==> src/rtl/btb_flush_ctrl_if.sv <==
// ---------------------------------------------------------------------------
// btb_flush_ctrl_if
//
// Purpose:
//   Bundles the signals between the pipeline/BTB side and the BTB flush
//   sequencer. The single BTB write port is carried here together with the
//   pipeline update request that competes for it.
//
// Optional feature macro: BTB_FLUSH_STATS_EN
//   When defined, the interface also carries the sweep/drop statistics
//   counters flush_cnt and drop_cnt.
//
// Signals (direction as seen by the controller, modport "slave"):
//   en_cfg      in   software enable for BTB prediction
//   flush_req   in   single-cycle request to invalidate the whole table
//   upd_we      in   pipeline update write request
//   upd_idx     in   pipeline update index            [IDX_W]
//   upd_data    in   pipeline update line contents    [ENTRY_W]
//   mem_we      out  BTB write enable
//   mem_idx     out  BTB write index                  [IDX_W]
//   mem_data    out  BTB write data                   [ENTRY_W]
//   btb_en      out  lookup enable to the BTB (hit qualifier)
//   flush_busy  out  sweep in progress
//   flush_done  out  one-cycle pulse when a sweep completes
//   upd_dropped out  one-cycle pulse: upd_we discarded this cycle
//   flush_cnt   out  completed sweeps, saturating     [8]  (stats only)
//   drop_cnt    out  dropped updates, saturating      [16] (stats only)
//
// Modports:
//   master - pipeline / software side that issues requests
//   slave  - the flush controller
// ---------------------------------------------------------------------------
interface btb_flush_ctrl_if #(
  parameter int IDX_W   = 9,
  parameter int ENTRY_W = 25
);

  logic               en_cfg;
  logic               flush_req;
  logic               upd_we;
  logic [IDX_W-1:0]   upd_idx;
  logic [ENTRY_W-1:0] upd_data;

  logic               mem_we;
  logic [IDX_W-1:0]   mem_idx;
  logic [ENTRY_W-1:0] mem_data;
  logic               btb_en;
  logic               flush_busy;
  logic               flush_done;
  logic               upd_dropped;

`ifdef BTB_FLUSH_STATS_EN
  logic [7:0]         flush_cnt;
  logic [15:0]        drop_cnt;

  modport master (
    output en_cfg, flush_req, upd_we, upd_idx, upd_data,
    input  mem_we, mem_idx, mem_data, btb_en,
    input  flush_busy, flush_done, upd_dropped,
    input  flush_cnt, drop_cnt
  );

  modport slave (
    input  en_cfg, flush_req, upd_we, upd_idx, upd_data,
    output mem_we, mem_idx, mem_data, btb_en,
    output flush_busy, flush_done, upd_dropped,
    output flush_cnt, drop_cnt
  );
`else
  modport master (
    output en_cfg, flush_req, upd_we, upd_idx, upd_data,
    input  mem_we, mem_idx, mem_data, btb_en,
    input  flush_busy, flush_done, upd_dropped
  );

  modport slave (
    input  en_cfg, flush_req, upd_we, upd_idx, upd_data,
    output mem_we, mem_idx, mem_data, btb_en,
    output flush_busy, flush_done, upd_dropped
  );
`endif

endinterface

==> src/rtl/btb_flush_ctrl.sv <==
// ---------------------------------------------------------------------------
// btb_flush_ctrl
//
// Purpose:
//   Sequencer and write-port arbiter for the branch target buffer. After
//   reset, and whenever a flush is requested, it walks every BTB line and
//   writes an all-zero line (valid bit cleared), one line per clock. While
//   the sweep runs it owns the single BTB write port and holds lookups off
//   (btb_en low) so stale lines can neither hit nor trigger strong/evict
//   updates. Outside a sweep the EX-stage update write passes straight
//   through to the write port with no added latency.
//
// Optional feature macro: BTB_FLUSH_STATS_EN
//   When defined, flush_cnt (completed sweeps, saturating at 255) and
//   drop_cnt (dropped updates, saturating at 16'hFFFF) are maintained and
//   driven onto the interface. When undefined they do not exist.
//
// Ports:
//   clk    in  system clock, all state on the rising edge
//   rst_n  in  asynchronous active-low reset
//   bus    slave modport of btb_flush_ctrl_if (requests, BTB write port,
//          lookup enable and status pulses)
//
// Parameters:
//   ENTRIES  number of BTB lines (power of two)
//   IDX_W    log2(ENTRIES)
//   ENTRY_W  line width: tag[24:18], strong[17], valid[16], target[15:0]
// ---------------------------------------------------------------------------
module btb_flush_ctrl #(
  parameter int ENTRIES = 512,
  parameter int IDX_W   = 9,
  parameter int ENTRY_W = 25
) (
  input  logic              clk,
  input  logic              rst_n,
  btb_flush_ctrl_if.slave   bus
);

  typedef enum logic [1:0] {
    IDLE  = 2'd0,
    SWEEP = 2'd1,
    DONE  = 2'd2
  } state_e;

  localparam logic [IDX_W-1:0] LAST_IDX = IDX_W'(ENTRIES - 1);

  state_e           state_q;
  logic [IDX_W-1:0] sweepIdx_q;
  logic             armed_q;
  logic             busy_q;
  logic             done_q;
  logic             passThru_q;

  logic             sweepAct;
  logic             updDropped;

  // The sweep only drives the port once the first clock edge after reset
  // release has been seen. During reset and in that first cycle the port
  // stays quiet, so reset values hold on the write port while rst_n is low
  // and the sweep then writes lines 0..ENTRIES-1 on consecutive cycles.
  assign sweepAct   = (state_q == SWEEP) && armed_q;

  // The sweep always wins the write port; an update that arrives while the
  // sweep is writing is discarded and reported.
  assign updDropped = sweepAct & bus.upd_we;

  // Single FSM block. passThru_q is high in IDLE and DONE: the states in
  // which lookups may be enabled and updates reach the BTB. A flush request
  // (re)starts the sweep at line 0 from any armed state, so a restarted
  // sweep always runs a full ENTRIES cycles and only then pulses done.
  always_ff @(posedge clk or negedge rst_n) begin
    if (!rst_n) begin
      state_q    <= SWEEP;
      sweepIdx_q <= '0;
      armed_q    <= 1'b0;
      busy_q     <= 1'b1;
      done_q     <= 1'b0;
      passThru_q <= 1'b0;
    end else begin
      armed_q <= 1'b1;
      done_q  <= 1'b0;
      case (state_q)
        SWEEP: begin
          if (!armed_q || bus.flush_req) begin
            sweepIdx_q <= '0;
          end else if (sweepIdx_q == LAST_IDX) begin
            state_q    <= DONE;
            sweepIdx_q <= '0;
            busy_q     <= 1'b0;
            done_q     <= 1'b1;
            passThru_q <= 1'b1;
          end else begin
            sweepIdx_q <= sweepIdx_q + IDX_W'(1);
          end
        end
        IDLE, DONE: begin
          if (bus.flush_req) begin
            state_q    <= SWEEP;
            sweepIdx_q <= '0;
            busy_q     <= 1'b1;
            passThru_q <= 1'b0;
          end else begin
            state_q <= IDLE;
          end
        end
        default: begin
          state_q    <= SWEEP;
          sweepIdx_q <= '0;
          busy_q     <= 1'b1;
          passThru_q <= 1'b0;
        end
      endcase
    end
  end

  // Write-port mux. Outside a sweep the update request is forwarded
  // combinationally; during reset and the post-reset cycle everything is 0.
  assign bus.mem_we   = sweepAct | (passThru_q & bus.upd_we);
  assign bus.mem_idx  = sweepAct   ? sweepIdx_q   :
                        passThru_q ? bus.upd_idx  : '0;
  assign bus.mem_data = passThru_q ? bus.upd_data : '0;

  assign bus.btb_en      = passThru_q & bus.en_cfg;
  assign bus.flush_busy  = busy_q;
  assign bus.flush_done  = done_q;
  assign bus.upd_dropped = updDropped;

`ifdef BTB_FLUSH_STATS_EN
  logic [7:0]  flushCnt_q;
  logic [7:0]  flushCnt_d;
  logic [15:0] dropCnt_q;
  logic [15:0] dropCnt_d;

  // Saturating event counters; each reflects its pulse one cycle later.
  always_comb begin
    flushCnt_d = flushCnt_q;
    dropCnt_d  = dropCnt_q;
    if (done_q && (flushCnt_q != 8'hFF)) begin
      flushCnt_d = flushCnt_q + 8'd1;
    end
    if (updDropped && (dropCnt_q != 16'hFFFF)) begin
      dropCnt_d = dropCnt_q + 16'd1;
    end
  end

  always_ff @(posedge clk or negedge rst_n) begin
    if (!rst_n) begin
      flushCnt_q <= '0;
      dropCnt_q  <= '0;
    end else begin
      flushCnt_q <= flushCnt_d;
      dropCnt_q  <= dropCnt_d;
    end
  end

  assign bus.flush_cnt = flushCnt_q;
  assign bus.drop_cnt  = dropCnt_q;
`endif

endmodule

==> src/flat_wrapper.sv <==
// flat-port wrapper written by rule: the top's interface ports become plain ports
module btb_flush_ctrl_flat 
#(
  parameter int ENTRIES = 512,
  parameter int IDX_W   = 9,
  parameter int ENTRY_W = 25
)
  (clk, rst_n, bus_en_cfg, bus_flush_req, bus_upd_we, bus_upd_idx, bus_upd_data, bus_mem_we, bus_mem_idx, bus_mem_data, bus_btb_en, bus_flush_busy, bus_flush_done, bus_upd_dropped);
  btb_flush_ctrl_if #(.IDX_W(IDX_W), .ENTRY_W(ENTRY_W)) bus_i ();
  input  logic clk;
  input  logic rst_n;
  input wire logic [$bits(bus_i.en_cfg)-1:0] bus_en_cfg;
  input wire logic [$bits(bus_i.flush_req)-1:0] bus_flush_req;
  input wire logic [$bits(bus_i.upd_we)-1:0] bus_upd_we;
  input wire logic [$bits(bus_i.upd_idx)-1:0] bus_upd_idx;
  input wire logic [$bits(bus_i.upd_data)-1:0] bus_upd_data;
  output wire logic [$bits(bus_i.mem_we)-1:0] bus_mem_we;
  output wire logic [$bits(bus_i.mem_idx)-1:0] bus_mem_idx;
  output wire logic [$bits(bus_i.mem_data)-1:0] bus_mem_data;
  output wire logic [$bits(bus_i.btb_en)-1:0] bus_btb_en;
  output wire logic [$bits(bus_i.flush_busy)-1:0] bus_flush_busy;
  output wire logic [$bits(bus_i.flush_done)-1:0] bus_flush_done;
  output wire logic [$bits(bus_i.upd_dropped)-1:0] bus_upd_dropped;
  assign bus_i.en_cfg = bus_en_cfg;
  assign bus_i.flush_req = bus_flush_req;
  assign bus_i.upd_we = bus_upd_we;
  assign bus_i.upd_idx = bus_upd_idx;
  assign bus_i.upd_data = bus_upd_data;
  assign bus_mem_we = bus_i.mem_we;
  assign bus_mem_idx = bus_i.mem_idx;
  assign bus_mem_data = bus_i.mem_data;
  assign bus_btb_en = bus_i.btb_en;
  assign bus_flush_busy = bus_i.flush_busy;
  assign bus_flush_done = bus_i.flush_done;
  assign bus_upd_dropped = bus_i.upd_dropped;
  btb_flush_ctrl #(.ENTRIES(ENTRIES), .IDX_W(IDX_W), .ENTRY_W(ENTRY_W)) u_core (.clk(clk), .rst_n(rst_n), .bus(bus_i));
endmodule
==> config.mk <==
export PLATFORM = asap7
export DESIGN_NAME = btb_flush_ctrl_flat
export DESIGN_NICKNAME = d
export VERILOG_FILES = /design/src/rtl/btb_flush_ctrl_if.sv /design/src/rtl/btb_flush_ctrl.sv /design/src/flat_wrapper.sv
export SDC_FILE = /design/constraint.sdc
export NUM_CORES = 1
export LEC_CHECK = 0
export BUFFER_PORTS_ARGS = -buffer_cell BUFx2_ASAP7_75t_R
export CAP_MARGIN = 20
export CORE_UTILIZATION = 32
export CORNER = TC
export DETAILED_ROUTE_END_ITERATION = 12
export SLEW_MARGIN = 20
export SYNTH_ARGS = -nofsm -noshare
export SYNTH_HDL_FRONTEND = slang
export SYNTH_SLANG_ARGS = --single-unit
==> constraint.sdc <==
# times in ps, capacitances in fF
create_clock -name clk -period 580 [get_ports clk]
set_input_delay 29 -clock clk [delete_from_list [all_inputs] [get_ports clk]]
set_output_delay 29 -clock clk [all_outputs]
set_load 1 [all_outputs]
Word level (Yosys, flattened, before mapping). Cells that the tools add are included.

Output and inout bits: 39. Word-level logic and storage cells: 46. Bits in registers: 15. Input port bits: 39.

Bitwise operators: 4. Muxes and demuxes: 22. $add $sub $neg: 1. Reductions and logical operators: 7. Equality and inequality tests: 6.

Operators by type and width (count): two-way mux 9 bit (5); two-way mux 25 bit (1); case mux 9 bit (2 select lines) (1); two-way mux 1 bit (10); adder 9 x 1 -> 9 bit (second input constant) (1); == test 9 bit (second input constant) (1); inequality test 2 bit (second input constant) (3); two-way mux 2 bit (2); case mux 1 bit (2 select lines) (2); case mux 2 bit (2 select lines) (1); AND 1 bit (3); AND reduction 3 bit (1); == test 2 x 1 -> 1 bit (second input constant) (1); == test 2 bit (second input constant) (1); logical NOT 2 bit (1); AND reduction 2 bit (1); OR reduction 2 bit (1); logical AND 1 bit (1); logical NOT 1 bit (1); logical OR 1 bit (1); OR 1 bit (1).

Depth between registers and ports, before layout. Gate-level depths: netlist of the first run.

Depth in word-level cells: 4. Depth in mapped cells: 5. Mapped depth without buffers: 4.

Least setup slack after synthesis of the first run. OpenSTA, ideal clock, no wires.

Path kind: register to register. Start: register u_core.sweepIdx_q[2]. End: register u_core.sweepIdx_q[3]. Clock period less this slack: 266.4 ps. Cell stages (with the launch flop): 5. Arrival time: 257.9 ps. Data required time: 571.5 ps. Path slack: 313.6 ps. Library setup time: 8.5 ps. Cells stage by stage: DFFASRHQNx1 OR4x1 OR5x1 AO21x2 OA211x2.

Word-level cells in the longest chain between the ends: 4.

Ends and longest elaborated chain: start, declared (RTL line btb_flush_ctrl.sv:48) `logic [IDX_W-1:0] sweepIdx_q;`; start signal, assigned (RTL line btb_flush_ctrl.sv:93) `sweepIdx_q <= sweepIdx_q + IDX_W'(1);`; adder 9 x 1 -> 9 bit or == test 9 bit (tied branches) (RTL line btb_flush_ctrl.sv:93, btb_flush_ctrl.sv:86); two-way mux 9 bit * (RTL line btb_flush_ctrl.sv:86) `end else if (sweepIdx_q == LAST_IDX) begin`; two-way mux 9 bit * (RTL line btb_flush_ctrl.sv:84) `if (!armed_q || bus.flush_req) begin`; case mux 9 bit (2 select lines) * (RTL line btb_flush_ctrl.sv:82) `case (state_q)`.

Mark *: on every way between the ends. The rest lies on a longest branch, timed or not. A chain may end at the register's enable or synchronous reset.

Final worst setup path of the first run.
Start: register u_core.passThru_q. End: output bus_mem_idx[8].

Word-level cells in the longest chain between the ends: 2.

Ends and longest elaborated chain: start, declared (RTL line btb_flush_ctrl.sv:52) `logic passThru_q;`; start signal, assigned (RTL line btb_flush_ctrl.sv:78) `passThru_q <= 1'b0;`; start signal, assigned (RTL line btb_flush_ctrl.sv:91) `passThru_q <= 1'b1;`; start signal, assigned (RTL line btb_flush_ctrl.sv:101) `passThru_q <= 1'b0;`; two-way mux 9 bit (RTL line btb_flush_ctrl.sv:120) `passThru_q ? bus.upd_idx : '0;`; two-way mux 9 bit (RTL line btb_flush_ctrl.sv:119) `assign bus.mem_idx = sweepAct ? sweepIdx_q :`; end, declared (RTL line flat_wrapper.sv:18) `output wire logic [$bits(bus_i.mem_idx)-1:0] bus_mem_idx;`.

Every way passes these cells.

==> flow_metrics.env, run 1 <==
export IMPL_h_tree_depth=1
export IMPL_multi_input_area_sq_um=8.12
export IMPL_min_period_over_period_pct=55.1
export IMPL_status="finished, final reports clean"
export IMPL_p_sw_share_pct=32.3
export IMPL_finalSetupTns_ps=0
export IMPL_firstDrtPassIters=3
export IMPL_postCtsSetupBuffers=0
export IMPL_seqCellArea_sq_um=5.69
export IMPL_maxCapViolations=0
export IMPL_place_ws_ps=300
export IMPL_power_density_nw_per_um2=2340
export IMPL_clk_pin_slew_worst_paths_ps=26
export IMPL_drt_iter0_drc=22
export IMPL_synth_area_leader_cell="DFFASRHQNx1"
export IMPL_port_buffers=77
export IMPL_worstSkewPairLatency_ps=42
export IMPL_setup_worst_path_start_class="flop"
export IMPL_synth_xor_area_share_pct=4.30
export IMPL_worstPathArrival_ps=290
export IMPL_route_detailed_drc=0
export IMPL_cts_made_buffers=3
export IMPL_cts_tree="built"
export IMPL_hold_viol_final=0
export IMPL_synth_compound_gate_area_share_pct=16.4
export IMPL_irDropWorstVdd_uv=572
export IMPL_clockBufferDepth=2
export IMPL_ys_flop_type="DFFASRHQNx1"
export IMPL_p_sw_w=0.0000171
export IMPL_area_delta_synth_final_pct=51.9
export IMPL_via_per_inst=5.40
export IMPL_grt_pass1_wl_microns=607
export IMPL_slew_violations=0
export IMPL_ios=78
export IMPL_synth_most_common_cell="AND2x2"
export IMPL_die_w_microns=8.83
export IMPL_finClkSkew_ps=3.21
export IMPL_synth_async_reset_ratio_pct=100
export IMPL_intPower_w=0.0000358
export IMPL_fmax_mhz=3130
export IMPL_fin_total_pwr_w=0.0000529
export IMPL_slew_headroom_pct=34.5
export IMPL_dr_total_vias=1410
export IMPL_p_leak_nw=19.9
export IMPL_grt_pass1_vias=1319
export IMPL_post_cts_resized=0
export IMPL_yosysUniqueCellTypes=22
export IMPL_grt_max_degree=38
export IMPL_synth_warnings=1
export IMPL_ys_seq_area_share_pct=38.1
export IMPL_diodes=0
export IMPL_num_rows=24
export IMPL_finalWeightedCongestion=0.576
export IMPL_grt_total_usage_pct=6.04
export IMPL_finalWorstSetupSlack_ps=261
export IMPL_coreArea_sq_um=43.7
export IMPL_cp_required_ps=551
export IMPL_end_kind="output pin"
export IMPL_clockRootBuffer="BUFx2"
export IMPL_rsz0062_at_grt="no"
export IMPL_finalNetCount=253
export IMPL_die_area_sq_um=77.9
export IMPL_place_hpwl_microns=338
export IMPL_fillCellCount=243
export IMPL_yosys_area_share_simple_pct=33.7
export IMPL_min_period_ps=319
export IMPL_synth_area_per_cell_sq_um=0.124
export IMPL_ant_nets=0
export IMPL_synth_comb_area_leader="simple AND/OR/NAND/NOR gates"
export IMPL_post_drt_wl_per_cell_microns=1.54
export IMPL_combPwrFrac_pct=31.9
export IMPL_postRouteWirelength_microns=403
export IMPL_start_util_pct=34.1
export IMPL_pwr_share_clk_pct=30.7
export IMPL_synth_area_sq_um=14.9
export IMPL_drive_gt1_share_pct=58.7
export IMPL_critical_path_class="reg2out"
export IMPL_hold_class="in2async"
export IMPL_ys_ff_latch=15
export IMPL_yosys_area_top_type_share_pct=38.1
export IMPL_synthAdderAreaFrac_pct=0
export IMPL_synthTopCellsByArea="DFFASRHQNx1 38%, AND2x2 19%, AO21x1 8.8%"
export IMPL_grt_overflow=0
export IMPL_tightest_slew_ps=210
export IMPL_finish_utilization_pct=51.8
export IMPL_die_h_microns=8.83
export IMPL_synth_commonest_cells="32 x AND2x2, 16 x INVx1, 15 x AO21x1, 15 x DFFASRHQNx1, 13 x AND3x1"
export IMPL_power_frac_seq_pct=37.4
export IMPL_path_max_fanout=37
export IMPL_cts_sinks=15
export IMPL_final_setup_viol_count=0
export IMPL_postSynthCellCount=120
[metal layers]
layer	vias to the layer above	global-route usage, %	wire length (microns)
M1	560	-	-
M6	0	0	0
M3	120	10.7	156
M4	20	2.71	62
M2	710	13.9	165
M7	-	0	0
M5	0	2.39	19
[power by group through the flow]
| stage | logic, W | clock network, W | registers (W) |
|---|---|---|---|
| 6_report | 0.0000169 | 0.0000162 | 0.0000198 |
| 2_1_floorplan | 0.00000820 | 0 | 0.0000204 |
| 5_1_grt | 0.0000177 | 0.0000176 | 0.0000199 |
| 3_3_place_gp | 0.0000166 | 0 | 0.0000204 |
| 3_5_place_dp | 0.0000167 | 0 | 0.0000205 |
| 4_1_cts | 0.0000170 | 0.0000166 | 0.0000198 |
[final timing paths]
path | from | endpoint | slack (ps) | cells after the start
worst max-delay path | u_core.passThru_q$_DFFE_PN0P_ | bus_mem_idx[8] | 261 | 4
worst min-delay path | rst_n | u_core.sweepIdx_q[7]$_DFFE_PN0P_ | 3 | 2
worst max register to register | u_core.sweepIdx_q[2]$_DFFE_PN0P_ | u_core.sweepIdx_q[3]$_DFFE_PN0P_ | 297 | 4
worst min register to register | u_core.bus.flush_busy$_DFFE_PN1P_ | u_core.bus.flush_busy$_DFFE_PN1P_ | 59 | 1
max in group asynchronous | rst_n | u_core.state_q[0]$_DFFE_PN1P_ | 530 | 2
min in group clk | bus_flush_req | u_core.state_q[1]$_DFFE_PN0P_ | 16 | 3
[stage by stage]
step | hold slack [ps] | area [sq um] | std cells
final | 3.29 | 22.7 | 261
after floorplan | 2.33 | 15.6 | 135
after detailed placement | 39.4 | 22.2 | 255
after global routing | 2.84 | 22.7 | 261
after global placement | 38.9 | 22.2 | 255
after CTS | 3.51 | 22.7 | 261
[layout make-up]
cell class                 instances  share of cell area [%]
sequential                        15                    25.1
inverter                          16                    3.09
multi-input combinational         83                    35.8
timing repair buffer              79                    25.4
tap                               48                    6.18
tie                               16                    3.09
clock buffer                       4                    1.29
[worst max-delay path, stage by stage (launching register included)]
cell and delay [ps]:
DFFASRHQNx1 58, INVx1 96, AND3x1 51, AO21x1 18, BUFx2 19
[kinds of logic after synthesis]
family / count (synthesis)
AO/OA/AOI/OAI: 24
XOR/XNOR: 4
other: 1
AND/OR/NAND/NOR: 55
flip-flops: 15
buffers and inverters: 21
[repair_timing]
item	in CTS	in global routing
hold buffers	2	0
endpoints found under the hold margin	16	0
endpoints found under the setup margin	0	0
[state kept, by name, indices dropped and copies added, names as in the netlist]
| signal | flops |
|---|---|
| u_core.sweepIdx_q | 9 |
| u_core.state_q | 2 |
| u_core.armed_q | 1 |
| u_core.bus.flush_busy | 1 |
| u_core.bus.flush_done | 1 |
| u_core.passThru_q | 1 |
[layout by cell type, fill, tap and decap left out, drive strengths merged, types with 13 or more instances in the layout]
cell and count:
INV 16, AND3 13, BUF 83, AO21 16, TIEHI 16, AND2 32
DFFASRHQN 15
Note: power is estimated with default switching activity, not from simulation.
==> inputs of run 2 (changes only) <==
Settings changed: PLACE_DENSITY set to 0.66.
Clock period 580 ps to 270 ps, I/O delays scaled along.
==> run 2 against run 1 <==
  * Clock-buffer cell count unchanged
  * Sequential power increased by 110%
  * First-iteration DRC count decreased by 45%
  * Critical path type unchanged
==> flow_metrics.env, run 2 (synthesized netlist as in run 1, its figures left out) <==
export IMPL_fillCellCount=251
export IMPL_ant_nets=0
export IMPL_combPwrFrac_pct=30.4
export IMPL_clockRootBuffer="BUFx2"
export IMPL_critical_path_startpoint="u_core.state_q[1]$_DFFE_PN0P_"
export IMPL_finalSetupTns_ps=0
export IMPL_cp_buffers_inverters=2
export IMPL_p_sw_w=0.0000393
export IMPL_diodes=0
export IMPL_power_density_nw_per_um2=5430
export IMPL_final_area_sq_um=24.0
export IMPL_ios=78
export IMPL_slew_violations=0
export IMPL_largest_reg_flops=9
export IMPL_dr_total_vias=1432
export IMPL_h_tree_depth=1
export IMPL_tightest_slew_ps=102
export IMPL_grt_pass1_vias=1325
export IMPL_power_frac_seq_pct=32.4
export IMPL_finClkSkew_ps=3.46
export IMPL_finalWeightedCongestion=0.519
export IMPL_firstDrtPassIters=2
export IMPL_dp_cells=263
export IMPL_layout_cells_non_filler=275
export IMPL_slew_headroom_pct=68.1
export IMPL_grt_max_degree=16
export IMPL_top_register="u_core.sweepIdx_q"
export IMPL_cts_tree="built"
export IMPL_cp_slowest_stage_delay_ps=71
export IMPL_crit_chain="INVx1 > OR3x2 > AND3x1 > AO21x1 > BUFx2"
export IMPL_rsz0062_at_grt="no"
export IMPL_status="finished, final reports clean"
export IMPL_die_h_microns=8.83
export IMPL_place_hpwl_microns=345
export IMPL_start_util_pct=34.1
export IMPL_die_area_sq_um=77.9
export IMPL_num_rows=24
export IMPL_cts_made_buffers=3
export IMPL_drt_iter0_drc=12
export IMPL_intPower_w=0.0000910
export IMPL_p_sw_share_pct=30.2
export IMPL_path_max_fanout=11
export IMPL_grt_total_usage_pct=6.49
export IMPL_drive_gt1_share_pct=62.1
export IMPL_final_setup_viol_count=0
export IMPL_cp_required_ps=257
export IMPL_clk_pin_slew_worst_paths_ps=28
export IMPL_grt_overflow=0
export IMPL_min_period_ps=260
export IMPL_clockBufferDepth=2
export IMPL_route_detailed_drc=0
export IMPL_worstSkewPairLatency_ps=44
export IMPL_post_drt_wl_per_cell_microns=1.52
export IMPL_coreArea_sq_um=43.7
export IMPL_die_w_microns=8.83
export IMPL_cts_sinks=15
export IMPL_rr_startpoint="u_core.sweepIdx_q[4]$_DFFE_PN0P_"
export IMPL_pwr_share_clk_pct=37.3
export IMPL_cp_slowest_cell="DFFASRHQNx1"
export IMPL_finalNetCount=267
export IMPL_setup_worst_path_start_class="flop"
export IMPL_reg_top3="u_core.sweepIdx_q: 9 flops, u_core.state_q: 2 flops"
export IMPL_port_buffers=77
export IMPL_p_leak_nw=22.4
export IMPL_via_per_inst=5.21
export IMPL_maxCapViolations=0
export IMPL_worstPathArrival_ps=247
export IMPL_layout_commonest_cell="BUFx2"
export IMPL_postRouteWirelength_microns=417
export IMPL_irDropWorstVdd_uv=1230
export IMPL_min_period_over_period_pct=96.3
export IMPL_final_cell_mix="84 x BUFx2, 32 x AND2x2, 16 x INVx1, 16 x TIEHIx1"
export IMPL_end_kind="output pin"
export IMPL_hold_viol_final=0
export IMPL_crit_family="simple AND/OR/NAND/NOR gates"
export IMPL_critical_path_class="reg2out"
export IMPL_grt_pass1_wl_microns=640
export IMPL_place_area_sq_um=22.9
export IMPL_hold_class="in2async"
export IMPL_fmax_mhz=3850
export IMPL_area_delta_synth_final_pct=61.0
run 2: path summary, 6_finish.rpt:
path,to,slack (ps),cells after the start
setup reg to reg,u_core.sweepIdx_q[3]$_DFFE_PN0P_,10,4
setup / recovery,bus_mem_idx[8],10,5
hold reg to reg,u_core.bus.flush_busy$_DFFE_PN1P_,58,1
hold / removal,u_core.sweepIdx_q[7]$_DFFE_PN0P_,0.5,3
min in group clk,u_core.bus.flush_done$_DFF_PN0_,5,3
max in group asynchronous,u_core.bus.flush_busy$_DFFE_PN1P_,225,3
run 2: through the flow:
stage	worst slack (ps)	power, W	util (%)	hold slack, ps
CTS	4.29	0.000130	54.3	1.63
detailed placement	7.73	0.0000815	52.4	23.5
global placement	9.57	0.0000815	52.4	23.2
global route	1.40	0.000135	54.9	2.41
floorplan	3.63	0.0000614	-	-13.2
finish	9.93	0.000130	54.9	0.455
run 2: tightest hold or removal path, delay by kind of cell:
kind | cells | cell delay [ps]
buffers and inverters | 3 | 67
run 2: power by group through the flow:
stage	Clock, W	Combinational, W	Sequential (W)
finish	0.0000486	0.0000396	0.0000422
global placement	0	0.0000379	0.0000436
CTS	0.0000488	0.0000391	0.0000422
detailed placement	0	0.0000379	0.0000436
floorplan	0	0.0000176	0.0000438
global route	0.0000506	0.0000417	0.0000422
run 2: per-layer routing:
metal  vias to the layer above  global-route usage [%]  routed length, microns
M4                          23                    3.41                      67
M2                         723                    14.2                     159
M3                          98                    12.0                     172
M1                         588                       -                       -
M7                           -                       0                       0
M5                           0                    2.23                      17
M6                           0                       0                       0
run 2: what timing repair did:
item	in CTS	in global routing
setup buffers	1	3
endpoints found under the setup margin	11	9
resized for setup	2	0
hold buffers	4	0
hold endpoints to repair	17	0
pin swaps	0	2
run 2: cell type report:
type | count | area (sq um) | area share [%]
clock buffer | 4 | 0.423 | 1.76
sequential | 15 | 5.69 | 23.7
multi-input combinational | 83 | 8.15 | 33.9
tap | 48 | 1.40 | 5.83
timing repair buffer | 93 | 6.95 | 29.0
inverter | 16 | 0.700 | 2.91
tie | 16 | 0.700 | 2.91
==> inputs of run 3 (changes only) <==
Settings changed: CELL_PAD_IN_SITES_DETAIL_PLACEMENT set to 1, CELL_PAD_IN_SITES_GLOBAL_PLACEMENT set to 1, CORE_UTILIZATION 32 to 28, PLACE_DENSITY 0.66 to unset, PLACE_DENSITY_LB_ADDON set to 0.1.
==> run 3 against run 2 <==
  * Global-route usage grew 0.36 points
  * Die area grew 11%
  * Worst setup slack gained 2.5 ps
  * Hold slack gained 2.1 ps
  * Register-to-register slack gained 2 ps
  * Combinational power shrank 4%
  * Clock-buffer cell count is the same
  * Critical path depth shrank 1
  * Non-clock buffer count shrank 3
  * Maximum frequency grew 0.97%
  * Sequential share of layout area grew 0.28 points
  * Sequential power is essentially flat
  * Largest cell class unchanged
  * Highest routed layer unchanged
==> flow_metrics.env, run 3 (synthesized netlist as in run 1, its figures left out) <==
export IMPL_status="finished, final reports clean"
export IMPL_largest_reg_flops=9
export IMPL_maxCapViolations=0
export IMPL_start_util_pct=29.4
export IMPL_p_sw_share_pct=33.1
export IMPL_reg_top3="u_core.sweepIdx_q: 9 flops, u_core.state_q: 2 flops"
export IMPL_die_h_microns=9.30
export IMPL_grt_total_usage_pct=6.85
export IMPL_place_ws_ps=14.2
export IMPL_seqCellArea_sq_um=5.69
export IMPL_irDropWorstVdd_uv=1170
export IMPL_combPwrFrac_pct=32.8
export IMPL_min_period_over_period_pct=95.4
export IMPL_p_sw_w=0.0000386
export IMPL_rr_worst_depth=4
export IMPL_slew_headroom_pct=76.8
export IMPL_slew_violations=0
export IMPL_cp_required_ps=312
export IMPL_worstPathArrival_ps=300
export IMPL_min_period_ps=258
export IMPL_clk_pin_slew_worst_paths_ps=28
export IMPL_die_area_sq_um=86.5
export IMPL_dr_total_vias=1428
export IMPL_clockRootBuffer="BUFx2"
export IMPL_cts_made_buffers=3
export IMPL_layout_commonest_cell="BUFx2"
export IMPL_post_drt_wl_per_cell_microns=1.70
export IMPL_fin_total_pwr_w=0.000117
export IMPL_end_kind="flop"
export IMPL_num_rows=26
export IMPL_coreArea_sq_um=50.8
export IMPL_finalWeightedCongestion=0.537
export IMPL_grt_pass1_wl_microns=741
export IMPL_area_delta_synth_final_pct=59.1
export IMPL_multi_input_area_sq_um=8.14
export IMPL_finalSetupTns_ps=0
export IMPL_via_per_inst=5.17
export IMPL_finClkSkew_ps=3.92
export IMPL_clockBufferDepth=2
export IMPL_grt_max_degree=27
export IMPL_crit_chain="OR4x1 > OR5x1 > AO21x2 > OA211x2"
export IMPL_rsz0062_at_grt="no"
export IMPL_cts_sinks=15
export IMPL_ant_nets=0
export IMPL_top_register="u_core.sweepIdx_q"
export IMPL_fmax_mhz=3880
export IMPL_tightest_slew_ps=74.4
export IMPL_grt_overflow=0
export IMPL_m2Wirelength_microns=200
export IMPL_place_hpwl_microns=407
export IMPL_finalNetCount=264
export IMPL_reg2reg_slack_ps=12
export IMPL_path_max_fanout=9
export IMPL_drive_gt1_share_pct=61.6
export IMPL_fillCellCount=403
export IMPL_p_leak_nw=21.9
export IMPL_grt_pass1_vias=1407
export IMPL_hold_class="in2async"
export IMPL_setup_worst_path_start_class="flop"
export IMPL_postRouteWirelength_microns=469
export IMPL_diodes=0
export IMPL_wl_m3_microns=180
export IMPL_route_detailed_drc=0
export IMPL_port_buffers=77
export IMPL_cts_tree="built"
export IMPL_cp_slowest_cell="DFFASRHQNx1"
export IMPL_h_tree_depth=1
export IMPL_die_w_microns=9.30
export IMPL_critical_path_class="reg2reg"
export IMPL_final_setup_viol_count=0
export IMPL_hold_viol_final=0
export IMPL_finalWorstSetupSlack_ps=12.4
export IMPL_cp_slowest_stage_delay_ps=65
export IMPL_intPower_w=0.0000779
export IMPL_worstSkewPairLatency_ps=44
export IMPL_dr_wl_m4_microns=69
export IMPL_power_frac_seq_pct=36.3
export IMPL_pwr_share_clk_pct=30.9
export IMPL_critical_path_depth=4
export IMPL_firstDrtPassIters=3
export IMPL_crit_family="simple AND/OR/NAND/NOR gates"
export IMPL_drt_iter0_drc=4
export IMPL_cp_buffers_inverters=0
export IMPL_hold_ws_ps=2.56
export IMPL_final_cell_mix="85 x BUFx2, 32 x AND2x2, 16 x TIEHIx1"
export IMPL_power_density_nw_per_um2=4910
export IMPL_ios=78
-- run 3: routing by layer --
layer | vias up | share of wire, % | track usage [%]
M7 | - | 0 | 0
M6 | 0 | 0 | 0
M5 | 0 | 3.8 | 2.64
M4 | 19 | 15 | 3.19
M3 | 104 | 38 | 11.4
M2 | 723 | 43 | 16.6
M1 | 582 | - | -
-- run 3: power by group through the flow --
stage / registers, W / logic, W / clock network (W)
after floorplan: 0.0000438 / 0.0000176 / 0
after global placement: 0.0000436 / 0.0000370 / 0
after detailed placement: 0.0000436 / 0.0000374 / 0
after CTS: 0.0000422 / 0.0000385 / 0.0000368
after global routing: 0.0000423 / 0.0000404 / 0.0000391
final: 0.0000423 / 0.0000382 / 0.0000360
-- run 3: area by class of cell --
type                    count  area share (%)
clock buffers               4            1.23
inverters                  16            3.01
multi-input cells          83            34.3
flip-flops and latches     15            24.0
well taps                  52            6.39
tie cells                  16            2.95
repair buffers             90            28.2
-- run 3: worst paths after layout --
| kind | endpoint | start |
|---|---|---|
| worst min register to register | u_core.bus.flush_busy$_DFFE_PN1P_ | u_core.bus.flush_busy$_DFFE_PN1P_ |
| worst max-delay path | u_core.sweepIdx_q[3]$_DFFE_PN0P_ | u_core.sweepIdx_q[4]$_DFFE_PN0P_ |
| worst max register to register | u_core.sweepIdx_q[3]$_DFFE_PN0P_ | u_core.sweepIdx_q[4]$_DFFE_PN0P_ |
| worst min-delay path | u_core.sweepIdx_q[3]$_DFFE_PN0P_ | rst_n |
| max in group asynchronous | u_core.state_q[0]$_DFFE_PN1P_ | rst_n |
| min in group clk | u_core.bus.flush_done$_DFF_PN0_ | bus_flush_req |
-- run 3: metrics by stage --
step	instance area, sq um	util, %	cells
finish	23.7	46.7	276
global placement	22.9	45.2	266
global route	23.7	46.7	276
CTS	23.6	46.5	275
floorplan	15.6	-	135
detailed placement	22.9	45.2	266
-- run 3: timing repair --
item	CTS	global route
setup buffers	1	1
endpoints found under the setup margin	11	21
gates resized for setup	1	1
hold endpoints to repair	17	0
hold buffers	4	0
-- run 3: tightest hold or removal path, stage by stage --
cell   delay [ps]
BUFx2          13
BUFx2          16
BUFx2          39
